**src/rtl/arith_pkg.sv**
```systemverilog
// Shared definitions for the serial arithmetic blocks: FSM state encoding and default operand width.
package arith_pkg;

    typedef enum logic [1:0] {
        IDLE = 2'd0,
        RUN  = 2'd1,
        DONE = 2'd2
    } serial_state_t;

    localparam int DEFAULT_WIDTH = 4;

endpackage

```
**src/rtl/fa_1bit.sv**
```systemverilog
// Single-bit full adder cell used by the serial arithmetic datapaths.
module fa_1bit (
    input  logic a,
    input  logic b,
    input  logic cin,
    output logic sum,
    output logic cout
);

    assign sum  = a ^ b ^ cin;
    assign cout = (a & b) | (a & cin) | (b & cin);

endmodule

```
**src/rtl/sub_nbit_serial_using_fa_1bit.sv**
```systemverilog
// Bit-serial subtractor diff = a - b - bin, LSB first, one bit per clock through one fa_1bit cell.
// Define SUB_SERIAL_OVF_EN to add the signed-overflow output ovf.
module sub_nbit_serial_using_fa_1bit
    import arith_pkg::*;
#(
    parameter int WIDTH = DEFAULT_WIDTH
) (
    input  logic             clk,
    input  logic             rst_n,
    input  logic             start,
    input  logic [WIDTH-1:0] a,
    input  logic [WIDTH-1:0] b,
    input  logic             bin,
    output logic             busy,
    output logic             done,
    output logic [WIDTH-1:0] diff,
    output logic             bout
`ifdef SUB_SERIAL_OVF_EN
    ,
    output logic             ovf
`endif
);

    localparam int CW = (WIDTH > 1) ? $clog2(WIDTH) : 1;
    localparam logic [CW-1:0] LAST_BIT = CW'(WIDTH - 1);

    serial_state_t    state_reg, state_next;
    logic [WIDTH-1:0] a_reg, a_next;
    logic [WIDTH-1:0] b_reg, b_next;
    logic [WIDTH-1:0] diff_reg, diff_next;
    logic             bout_reg, bout_next;
    logic             carry_reg, carry_next;
    logic [CW-1:0]    count_reg, count_next;
`ifdef SUB_SERIAL_OVF_EN
    logic             ovf_reg, ovf_next;
`endif

    logic fa_a, fa_b, fa_sum, fa_cout;

    // Subtraction as a + ~b + carry, with the carry seeded by ~bin at acceptance.
    assign fa_a = a_reg[count_reg];
    assign fa_b = ~b_reg[count_reg];

    fa_1bit u_fa (
        .a    (fa_a),
        .b    (fa_b),
        .cin  (carry_reg),
        .sum  (fa_sum),
        .cout (fa_cout)
    );

    // Only the bit under the counter is written; the rest hold their previous value.
    generate
        for (genvar gi = 0; gi < WIDTH; gi++) begin : g_diff_bit
            assign diff_next[gi] = (state_reg == RUN && count_reg == CW'(gi)) ? fa_sum
                                                                               : diff_reg[gi];
        end
    endgenerate

    always_comb begin
        state_next = state_reg;
        a_next     = a_reg;
        b_next     = b_reg;
        bout_next  = bout_reg;
        carry_next = carry_reg;
        count_next = count_reg;
`ifdef SUB_SERIAL_OVF_EN
        ovf_next   = ovf_reg;
`endif
        case (state_reg)
            IDLE: begin
                if (start) begin
                    state_next = RUN;
                    a_next     = a;
                    b_next     = b;
                    carry_next = ~bin;
                    count_next = '0;
                end
            end
            RUN: begin
                carry_next = fa_cout;
                if (count_reg == LAST_BIT) begin
                    state_next = DONE;
                    count_next = '0;
                    bout_next  = ~fa_cout;
`ifdef SUB_SERIAL_OVF_EN
                    ovf_next   = carry_reg ^ fa_cout;
`endif
                end else begin
                    count_next = count_reg + 1'b1;
                end
            end
            DONE: begin
                state_next = IDLE;
            end
            default: begin
                state_next = IDLE;
            end
        endcase
    end

    always_ff @(posedge clk or negedge rst_n) begin
        if (!rst_n) begin
            state_reg <= IDLE;
            a_reg     <= '0;
            b_reg     <= '0;
            diff_reg  <= '0;
            bout_reg  <= 1'b0;
            carry_reg <= 1'b0;
            count_reg <= '0;
`ifdef SUB_SERIAL_OVF_EN
            ovf_reg   <= 1'b0;
`endif
        end else begin
            state_reg <= state_next;
            a_reg     <= a_next;
            b_reg     <= b_next;
            diff_reg  <= diff_next;
            bout_reg  <= bout_next;
            carry_reg <= carry_next;
            count_reg <= count_next;
`ifdef SUB_SERIAL_OVF_EN
            ovf_reg   <= ovf_next;
`endif
        end
    end

    assign busy = (state_reg != IDLE);
    assign done = (state_reg == DONE);
    assign diff = diff_reg;
    assign bout = bout_reg;
`ifdef SUB_SERIAL_OVF_EN
    assign ovf  = ovf_reg;
`endif

endmodule

```
**config.mk**
```make
export PLATFORM = asap7
export DESIGN_NAME = sub_nbit_serial_using_fa_1bit
export DESIGN_NICKNAME = d
export VERILOG_FILES = /design/src/rtl/arith_pkg.sv /design/src/rtl/fa_1bit.sv /design/src/rtl/sub_nbit_serial_using_fa_1bit.sv
export SDC_FILE = /design/constraint.sdc
export NUM_CORES = 1
export LEC_CHECK = 0
export BUFFER_PORTS_ARGS = -buffer_cell BUFx2_ASAP7_75t_R
export CAP_MARGIN = 15
export CORE_UTILIZATION = 50
export CORNER = TC
export CTS_CLUSTER_DIAMETER = 25
export CTS_CLUSTER_SIZE = 25
export DETAILED_ROUTE_END_ITERATION = 10
export GPL_TIMING_DRIVEN = 0
export PLACE_DENSITY = 0.78
export SLEW_MARGIN = 20
export SYNTH_ARGS = -nofsm -noshare
export SYNTH_HDL_FRONTEND = slang
export SYNTH_SLANG_ARGS = --single-unit
export TNS_END_PERCENT = 30
```
**constraint.sdc**
```tcl
# times in ps, capacitances in fF
create_clock -name clk -period 870 [get_ports clk]
set_clock_uncertainty 15 [all_clocks]
set_input_delay 174 -clock clk [delete_from_list [all_inputs] [get_ports clk]]
set_output_delay 174 -clock clk [all_outputs]
set_load 2 [all_outputs]
```
Word level (Yosys, flattened, before mapping)
Cells that the tools add are included.
Storage, ports and cells
  register bits: 18
  bits in latches: 0
  bits in writable memories: 0
  bits in read-only memories: 0
  output and inout bits: 7
  logic and storage cells: 53
  memories: 0
Operators by class
  add/sub/neg operators: 1
  multiply operators: 0
  divide/modulo/power cells: 0
  $lt $le $gt $ge: 1
  eq/ne operators: 7
  shifts and indexed selects: 0
  mux-type cells: 12
  bitwise logic cells: 10
  reduce and logical (&&, ||, !) cells: 12
Operators with widths (number)
  $mux W2: 4
  $pmux W2 S2: 2
  $reduce_and A2 Y1: 4
  $eq A2 B2 Y1 const B: 3
  $bmux W1 S2: 2
  $eq A2 B1 Y1 const B: 2
  $logic_and A1 B1 Y1: 4
  $logic_not A2 Y1: 2
  $reduce_bool A2 Y1: 2
  $and A1 B1 Y1: 3
  $lt A2 B3 Y1 const B: 1
  $mux W1: 3
  $not A1 Y1: 3
  $add A2 B1 Y2 const B: 1
  $ne A2 B1 Y1 const B: 1
  $ne A2 B2 Y1 const B: 1
  $or A1 B1 Y1: 2
  $pmux W1 S2: 1
  $xor A1 B1 Y1: 2

Longest topological paths before layout
Gate-level depths: netlist (run 1).
  depth after elaboration: 7
  depth in mapped cells: 8

Cells and area by module
From an unflattened synthesis (run 1), not the netlist that was laid out.
Second synthesis, totals
  cell total of the unflattened synthesis: 96
  area total of the unflattened synthesis: 13.924 um2
Modules (own cells, without submodules)
  sub_nbit_serial_using_fa_1bit: instances 1, cells an instance 93, area each 13.574 um2, seq. area each 6.823 um2
  fa_1bit: instances 1, cells an instance 3, area each 0.350 um2, seq. area each 0.000 um2

Worst setup path after synthesis (run 1)
OpenSTA, ideal clock, no wires.
  path type: register -> register
  start point: register count_reg[1]
  end point: register diff_reg[1] (netlist: diff[1])
  setup time: 8.4 ps
  arrival time: 312.1 ps
  data required time: 846.6 ps
  slack: 534.6 ps
  stages on the path, launching flop included: 8
  path through: DFFASRHQNx1 BUFx2 OR2x2 OAI21x1 AO21x1 FAx1 OR5x2 OA21x2
On the way
  longest elaborated chain between the ends: 5
Ends and longest elaborated chain
  start: declaration: line sub_nbit_serial_using_fa_1bit.sv:33  | logic [CW-1:0] count_reg, count_next;
  start signal: assignment: line sub_nbit_serial_using_fa_1bit.sv:121  | count_reg <= count_next;
  $bmux W1 S2: line sub_nbit_serial_using_fa_1bit.sv:42  | assign fa_b = ~b_reg[count_reg];
  $mux W1 (implied by the code): line sub_nbit_serial_using_fa_1bit.sv:42
  $not A1 Y1: line sub_nbit_serial_using_fa_1bit.sv:42
  $xor A1 B1 Y1 (*) (2 in a row): line fa_1bit.sv:10  | assign sum = a ^ b ^ cin;
  named net fa_sum: line sub_nbit_serial_using_fa_1bit.sv:38  | logic fa_a, fa_b, fa_sum, fa_cout;
  end signal: assignment: line sub_nbit_serial_using_fa_1bit.sv:118  | diff_reg <= diff_next;
  end: declaration: line sub_nbit_serial_using_fa_1bit.sv:30  | logic [WIDTH-1:0] diff_reg, diff_next;
The timed path passes the listed nets; every way through them passes the cells marked *. The select of a mux whose other input is x is not followed.
A chain may end at the register's enable or synchronous reset.

Final worst setup path (run 1)
  start point: register state_reg[1]
  end point: output port busy
On the way
  longest elaborated chain between the ends: 1
Ends and longest elaborated chain
  start: declaration: line sub_nbit_serial_using_fa_1bit.sv:27  | serial_state_t state_reg, state_next;
  start signal: assignment: line sub_nbit_serial_using_fa_1bit.sv:115  | state_reg <= state_next;
  $reduce_bool A2 Y1: line sub_nbit_serial_using_fa_1bit.sv:128  | assign busy = (state_reg != IDLE);
  end: declaration: line sub_nbit_serial_using_fa_1bit.sv:14  | output logic busy,
Every way passes these cells.

==> run_results.csv, run 1 <==
group,metric,value,unit
yosys,synth_seq_area_share,49.5,%
yosys,ys_warn_count,1,
worst_setup_path,required,681,ps
finish,syn_to_final_growth,25.8,%
placed_design,gp_congestion,0.479,
routing,drtAntennaViolNets,0,
floorplan,dieWidth,7.25,um
power,p_total,145,uW
yosys,synth_cells,93,
power,power_density,8380,nW/um2
clocking,h-tree-depth,1,
worst_setup_path,crit_type,"reg2out",
routing,wire_per_inst,1.33,um
floorplan,die_h,7.25,um
sta,maxSlewHeadroom,74.8,%
global_route,grt_pass1_wl,404,um
routing,num_vias,941,
placed_design,hpwl,174,um
worst_setup_path,end_kind,"output pin",
yosys,avgSynthCellArea,0.148,um2
worst_setup_path,worst_path_most_repeated_cell,"BUFx2",
routing,drt_iter0_drc,32,
sta,finalCritPeriodShare,44.2,%
floorplan,floorplan.rows,19,
floorplan,die-area,52.5,um2
worst_setup_path,ff2ff_path_depth,7,
yosys,ys_types,27,
yosys,ys_seq_elements,18,
clocking,cts_post_setup_buffers_inserted,0,
sta,setup_viol,0,
worst_hold_path,min_path_cells,1,
routing,drcViolationCount,0,
worst_setup_path,crit_arrival,196,ps
worst_hold_path,holdCritPathClass,"reg2reg",
clocking,clock-sinks,18,
worst_setup_path,cp-start-kind,"register",
global_route,globalRouteTotalUtil,6.10,%
job,maxCapViolations,0,
clocking,cts_tree,"built",
sta,worst_pin_slew,80.7,ps
sta,hold_slack,43.7,ps
placed_design,place.port_buffers,18,
placed_design,dp_cells,166,
sta,drv_slew,0,
global_route,grt_pass1_vias,948,
worst_setup_path,crit_slowest_cell,"DFFASRHQNx1",
finish,nets,146,
global_route,overflow,0,
yosys,yosysTopAreaCell,"DFFASRHQNx1",
clocking,clk_path_buf_depth,2,
power,peakVddDrop,3.38,mV
clocking,post_cts_resized,0,
clocking,cts_made_buffers,3,
clocking,clk_pin_slew,32,ps
sta,period_needed,385,ps
routing,routed_wl,226,um
power,p_leak,11.0,nW
global_route,grt_max_degree,19,
floorplan,core_area,26.6,um2
yosys,synth_top_area_share,49.5,%
finish,drive_gt1_share,32.6,%
sta,totalNegativeSetupSlack,0,ps
finish,antenna_cells,0,
worst_setup_path,crit_chain,"BUFx2 > NAND2x1 > BUFx2",
sta,rsz0062_at_grt,"false",
yosys,synth_area_leaders,"DFFASRHQNx1 (50%), AO21x1 (7.0%), NOR2x1 (6.3%)",
routing,drt_first_pass_iters,3,
sta,timing_hold_violations_final,0,
status,status,"finished clean",
floorplan,start_util,51.8,%
yosys,synthesis.area,13.8,um2
clocking,cts.root.buffer_cell,"BUFx2",
floorplan,io_pins,19,
clocking,worstSkewPairLatency,46,ps
worst_setup_path,path_max_fanout,10,
worst_setup_path,slowest_delay,69,ps
sta,fmax,2600,MHz
finish,instances_no_fill,170,
routing,routed_via_density,5.54,
clocking,ctsHoldBuffers,0,
==> worst max-delay path: cells and delay by family, from the launching register on <==
family / cells / cell delay, ps
flip-flops: 1 / 69
AND/OR/NAND/NOR: 1 / 18
buffers and inverters: 2 / 62
==> cells by family after synthesis <==
logic type	after synthesis	synth area share, %
buffers and inverters	20	10.3
AND/OR/NAND/NOR	30	21.0
flip-flops	18	49.5
AO/OA/AOI/OAI	23	17.5
adder cells (fa/ha/maj)	1	1.48
other	1	0.317
==> through the flow <==
stage / setup WS [ps] / utilization (%) / instance area, um2
2_1_floorplan: 535 / - / 14.5
3_3_place_gp: 510 / 63.7 / 16.9
3_5_place_dp: 510 / 63.7 / 16.9
4_1_cts: 485 / 65.2 / 17.3
5_1_grt: 475 / 65.2 / 17.3
6_report: 485 / 65.2 / 17.3
==> Yosys cell counts (all sizes together) <==
cell type	instances
AND4	4
OR4	3
INV	14
AND5	2
OA211	3
OA21	1
OR5	1
AO21	13
FA	1
NAND2	4
DFFASRHQN	18
AND3	3
AO221	1
BUF	6
OR2	1
AOI21	2
AOI211	1
TIEHI	1
OAI21	2
NOR2	10
AND2	2
==> power by group <==
part	leakage, nW	internal (mW)	total (mW)	switching (mW)
logic	7.41	0.0402	0.0803	0.0401
clock network	0.443	0.00740	0.0151	0.00772
registers	3.12	0.0417	0.0499	0.00818
total	11.0	0.0892	0.145	0.0560
==> worst paths after layout <==
| path | from | end | slack (ps) |
|---|---|---|---|
| min in group asynchronous | rst_n | state_reg[1] | 115 |
| worst min-delay path | bout | bout | 44 |
| worst max register to register | count_reg[1] | diff[1] | 509 |
| worst max-delay path | state_reg[1] | busy | 485 |
| worst min register to register | bout | bout | 44 |
| max in group asynchronous | rst_n | b_reg[0] | 702 |
==> layout by cell type, fill, tap and decap left out, types with 2 or more instances in the layout <==
master       count
AO21x2           2
OR4x2            3
AO21x1          11
AND3x1           3
AND5x1           2
TIEHIx1         18
NOR2x1          10
BUFx6f           2
DFFASRHQNx1     18
AND2x2           2
INVx1           13
OAI21x1          2
AND4x1           3
BUFx2           23
AOI21x1          2
OA211x2          3
NAND2x1          4
==> routing by layer <==
layer	wire length, um	track usage (%)	vias to the layer above
M3	113	11.7	48
M6	0	0	0
M1	-	-	370
M4	18	2.19	17
M7	0	0	-
M5	13	2.91	0
M2	81	13.4	506
==> layout make-up <==
| cell class | count | area (um2) |
|---|---|---|
| Tap cell | 38 | 1.11 |
| Multi-Input combinational cell | 54 | 5.50 |
| Tie cell | 18 | 0.787 |
| Inverter | 14 | 0.627 |
| Clock buffer | 4 | 0.394 |
| Fill cell | 147 | 9.26 |
| Timing Repair Buffer | 18 | 1.31 |
| Buffer | 6 | 0.787 |
| Sequential cell | 18 | 6.82 |
(Power assumes the default switching activity.)
==> inputs of run 2 (changes only) <==
- CORE_UTILIZATION: 50 -> 49
- PLACE_DENSITY: 0.78 -> 0.79
- clock period: 870 -> 330 ps (I/O delays scaled with it)
==> run_results.csv, run 2 (synthesized netlist as in run 1, its figures left out) <==
group,metric,value,unit
status,status,"finished clean",
finish,layout_common_cells,"BUFx2 (22), DFFASRHQNx1 (18), TIEHIx1 (18)",
clocking,cts_made_buffers,3,
worst_setup_path,crit_arrival,351,ps
global_route,grt_max_degree,19,
job,maxCapViolations,0,
power,power_density,22600,nW/um2
placed_design,hpwl,166,um
clocking,clk_pin_slew,29,ps
routing,top_layer,"M5",
finish,multiInputGateArea,5.67,um2
worst_setup_path,required,359,ps
floorplan,core_area,26.9,um2
clocking,h-tree-depth,1,
routing,routed_via_density,5.51,
worst_setup_path,end_kind,"register",
global_route,overflow,0,
power,pwr-share-clk,6.8,%
floorplan,start_util,51.3,%
global_route,grt_pass1_wl,386,um
finish,layout_commonest_cell,"BUFx2",
worst_hold_path,holdCritPathClass,"in2async",
routing,drt_iter0_drc,39,
sta,hold_slack,10.5,ps
finish,seqCellArea,6.82,um2
floorplan,io_pins,19,
finish,nets,152,
routing,drt_first_pass_iters,3,
placed_design,place_area,17.0,um2
sta,setup_viol,0,
finish,antenna_cells,0,
power,seqPwrFrac,32.5,%
power,p_sw,157,uW
sta,fmax,3110,MHz
worst_setup_path,cp-start-kind,"register",
finish,fin_area,17.9,um2
clocking,clock-sinks,18,
global_route,globalRouteTotalUtil,5.79,%
power,p_total,406,uW
sta,maxSlewHeadroom,75.4,%
sta,period_needed,322,ps
worst_setup_path,path_max_fanout,4,
power,peakVddDrop,8.68,mV
routing,m4WireLength,25,um
clocking,clk_path_buf_depth,2,
routing,wire_per_inst,1.34,um
sta,drv_slew,0,
clocking,cts.root.buffer_cell,"BUFx2",
clocking,cts_tree,"built",
placed_design,gp_congestion,0.459,
power,intPower,249,uW
sta,finalCritPeriodShare,97.5,%
power,p_leak,11.6,nW
global_route,grt_pass1_vias,899,
clocking,worstSkewPairLatency,44,ps
floorplan,floorplan.rows,19,
sta,timing_hold_violations_final,0,
finish,post-route-util,66.8,%
floorplan,die-area,53.3,um2
finish,syn_to_final_growth,30.3,%
finish,drive_gt1_share,36.5,%
floorplan,dieWidth,7.30,um
sta,worst_pin_slew,78.9,ps
routing,num_vias,965,
power,p_comb_share,60.7,%
routing,wl_m3,114,um
worst_setup_path,crit_type,"reg2reg",
power,netSwitchingFraction,38.6,%
routing,routed_wl,235,um
routing,wl_m2,85,um
routing,drtAntennaViolNets,0,
floorplan,die_h,7.30,um
placed_design,place.port_buffers,18,
routing,drcViolationCount,0,
finish,nFillCells,154,
## run 2: final timing paths
kind | from | endpoint | slack [ps] | depth (start not counted)
setup / recovery | count_reg[1] | diff[1] | 8 | 8
hold / removal | rst_n | diff[1] | 11 | 1
setup reg to reg | count_reg[1] | diff[1] | 8 | 8
hold reg to reg | bout | bout | 42 | 1
max in group asynchronous | rst_n | a_reg[0] | 267 | 1
min in group clk | b[1] | b_reg[1] | 23 | 2
## run 2: metrics by stage
stage	std cells	TNS, ps	setup slack [ps]
after floorplan	110	0	2.36
after global placement	166	-37.8	-17.4
after detailed placement	166	-58.9	-23.2
after CTS	172	0	3.52
after global routing	175	-0.356	-0.356
final	175	0	8.28
## run 2: cell type report
class	instances	area share (%)
clock buffer	3	1.22
tie	18	4.39
inverter	14	3.57
tap	38	6.17
sequential	18	38.0
multi-input combinational	54	31.6
timing repair buffer	25	10.7
buffer	5	4.31
## run 2: worst max-delay path, stage by stage (launching register included)
cell and delay, ps:
DFFASRHQNx1 70, BUFx3 27, NAND2x1 8, OA211x2 36, AO21x1 26, FAx1 45, BUFx3 27, OR5x2 46
OA21x2 20
## run 2: what timing repair did
action	in CTS	in global routing
gates resized for setup	2	2
setup buffers	3	4
endpoints found under the setup margin	4	3
hold buffers	0	0
cloned	0	0
pin swaps	1	6
## run 2: power by group through the flow
stage | clock network [mW] | logic, mW | registers [mW]
after floorplan | 0 | 0.183 | 0.131
after global placement | 0 | 0.209 | 0.133
after detailed placement | 0 | 0.212 | 0.134
after CTS | 0.0284 | 0.234 | 0.131
after global routing | 0.0301 | 0.258 | 0.134
final | 0.0276 | 0.246 | 0.132
## run 2: layer usage
layer  vias up  GRT usage, %
M4          12          2.76
M6           0             0
M7           -             0
M2         517          12.4
M5           0          2.41
M1         381             -
M3          55          11.0
==> inputs of run 3 (changes only) <==
- ABC_AREA: unset -> 1
- CAP_MARGIN: 15 -> 10
- CORE_UTILIZATION: 49 -> 50
- GPL_ROUTABILITY_DRIVEN: unset -> 0
- PLACE_DENSITY: 0.79 -> 0.8
==> run_results.csv, run 3 <==
group,metric,value,unit
routing,drt_iter0_drc,22,
power,power_density,22000,nW/um2
worst_setup_path,end_kind,"register",
finish,nets,153,
routing,drtAntennaViolNets,0,
clocking,h-tree-depth,1,
finish,layout_common_cells,"BUFx2 (21), DFFASRHQNx1 (18), TIEHIx1 (18)",
global_route,grt_pass1_wl,395,um
finish,fin_area,18.5,um2
yosys,yosysTopAreaCell,"DFFASRHQNx1",
global_route,globalRouteTotalUtil,5.35,%
routing,drt_first_pass_iters,3,
clocking,worstSkewPairLatency,44,ps
worst_setup_path,crit_type,"reg2reg",
routing,wire_per_inst,1.24,um
clocking,cts_made_buffers,3,
finish,syn_to_final_growth,24.0,%
finish,nFillCells,138,
floorplan,floorplan.rows,19,
finish,drive_gt1_share,28.3,%
status,status,"finished clean",
worst_setup_path,worst_path_most_repeated_cell,"NAND2x1",
yosys,ys_types,24,
global_route,overflow,0,
yosys,avgSynthCellArea,0.150,um2
worst_setup_path,path_max_fanout,7,
finish,post-route-util,66.6,%
worst_setup_path,regToRegSetupSlack,15,ps
yosys,ys_seq_elements,18,
sta,period_needed,315,ps
global_route,grt_pass1_vias,917,
routing,wl_m3,112,um
floorplan,start_util,53.7,%
floorplan,io_pins,19,
worst_setup_path,required,342,ps
yosys,synth_common_cells,"DFFASRHQNx1 (18), INVx1 (16), NAND2x1 (15)",
routing,routed_via_density,5.11,
sta,fmax,3170,MHz
sta,maxSlewHeadroom,75.8,%
clocking,clk_pin_slew,30,ps
finish,layout_commonest_cell,"BUFx2",
yosys,synth_top_area_share,45.8,%
power,peakVddDrop,11.2,mV
floorplan,dieWidth,7.46,um
power,p_total,406,uW
worst_setup_path,crit_chain,"BUFx4f > INVx3 > NAND2x1 > OAI22x1 > NOR2x1 > FAx1 > INVx1 > OR3x1 > NAND2x1",
sta,setup_viol,0,
placed_design,place.port_buffers,18,
routing,routed_wl,218,um
floorplan,die_h,7.46,um
yosys,synthesis.area,14.9,um2
sta,timing_hold_violations_final,0,
sta,drv_slew,0,
yosys,synthArstFlopShare,100,%
sta,worst_pin_slew,77.6,ps
sta,hold_slack,9.85,ps
clocking,cts_tree,"built",
routing,drcViolationCount,0,
routing,top_layer,"M5",
sta,rsz0062_at_grt,"false",
routing,wl_m2,79,um
clocking,cts.root.buffer_cell,"BUFx2",
power,p_leak,11.1,nW
global_route,grt_max_degree,19,
routing,m4WireLength,14,um
clocking,clk_path_buf_depth,2,
placed_design,place_area,18.1,um2
yosys,synth_flop_cell,"DFFASRHQNx1",
worst_setup_path,cp-start-kind,"register",
clocking,clock-sinks,18,
worst_setup_path,crit_arrival,327,ps
worst_setup_path,crit_slowest_cell,"DFFASRHQNx1",
yosys,synth_area_leaders,"DFFASRHQNx1 (46%), OAI21x1 (10%), NAND2x1 (8.8%)",
routing,num_vias,900,
yosys,synth.most_common_cell,"DFFASRHQNx1",
worst_setup_path,slowest_delay,62,ps
yosys,synth_cells,99,
sta,finalCritPeriodShare,95.4,%
floorplan,core_area,27.7,um2
floorplan,die-area,55.6,um2
placed_design,hpwl,185,um
finish,antenna_cells,0,
worst_hold_path,holdCritPathClass,"in2async",
yosys,ys_warn_count,1,
job,maxCapViolations,0,
yosys,synth_seq_area_share,45.8,%
==> run 3: changes by cell type after synthesis, sizes merged, moves of 3 or more <==
cell   before  now
OR4         3    0
OAI21       2   13
NAND2       4   19
OA211       3    0
AND4        4    0
INV        14   17
AO21       13    4
AND3        3    0
==> run 3: metrics by stage <==
step | instances | setup WS, ps | setup TNS (ps)
floorplan | 116 | 2.10 | 0
global placement | 172 | -21.5 | -48.6
detailed placement | 172 | -21.9 | -47.6
CTS | 176 | 12.2 | 0
global route | 176 | 2.53 | 0
finish | 176 | 15.0 | 0
==> run 3: where the power goes <==
| part | leakage [nW] | internal (mW) | switching [mW] |
|---|---|---|---|
| Sequential | 3.07 | 0.108 | 0.0243 |
| Clock | 0.205 | 0.00951 | 0.0186 |
| Combinational | 7.87 | 0.101 | 0.144 |
==> run 3: cell families (layout without fill, tap and decap cells) <==
family	count (synthesis)	in the layout	share of synthesized area [%]
buf+inv	21	43	9.60
simple gates	34	34	23.8
other cells	1	18	0.294
fa+ha+maj	1	1	1.37
flops	18	18	45.8
compound gates	24	24	19.1
==> run 3: metal layers <==
metal	up-vias	track usage (%)
M2	479	11.1
M7	-	0
M3	40	11.1
M6	0	0
M5	0	2.14
M1	366	-
M4	15	1.74
==> run 3: cell type report <==
type,instances,area (um2),area share (%)
Clock buffer,3,0.219,1.18
Buffer,4,0.671,3.63
Tap cell,38,1.11,6.00
Sequential cell,18,6.82,37.0
Timing Repair Buffer,19,1.40,7.58
Tie cell,18,0.787,4.27
Inverter,17,0.802,4.34
Multi-Input combinational cell,59,6.65,36.0
==> run 3: path summary, 6_finish.rpt <==
check | start | end | depth (start not counted)
worst max-delay path | count_reg[0] | diff[0] | 9
worst min-delay path | rst_n | count_reg[0] | 1
worst max register to register | count_reg[0] | diff[0] | 9
worst min register to register | a_reg[2] | a_reg[2] | 1
max in group asynchronous | rst_n | state_reg[1] | 1
min in group clk | a[2] | a_reg[2] | 3
==> run 3: repair_timing <==
item	CTS	global route
endpoints found under the setup margin	4	2
pin swaps	1	1
resized for setup	0	2
setup buffers	1	0
hold buffers	0	0
==> run 3: worst max-delay path, delay by kind of cell (launching register included) <==
| family | cells | cell delay [ps] |
|---|---|---|
| fa+ha+maj | 1 | 54 |
| buf+inv | 3 | 65 |
| compound gates | 1 | 16 |
| simple gates | 4 | 83 |
| flops | 1 | 62 |
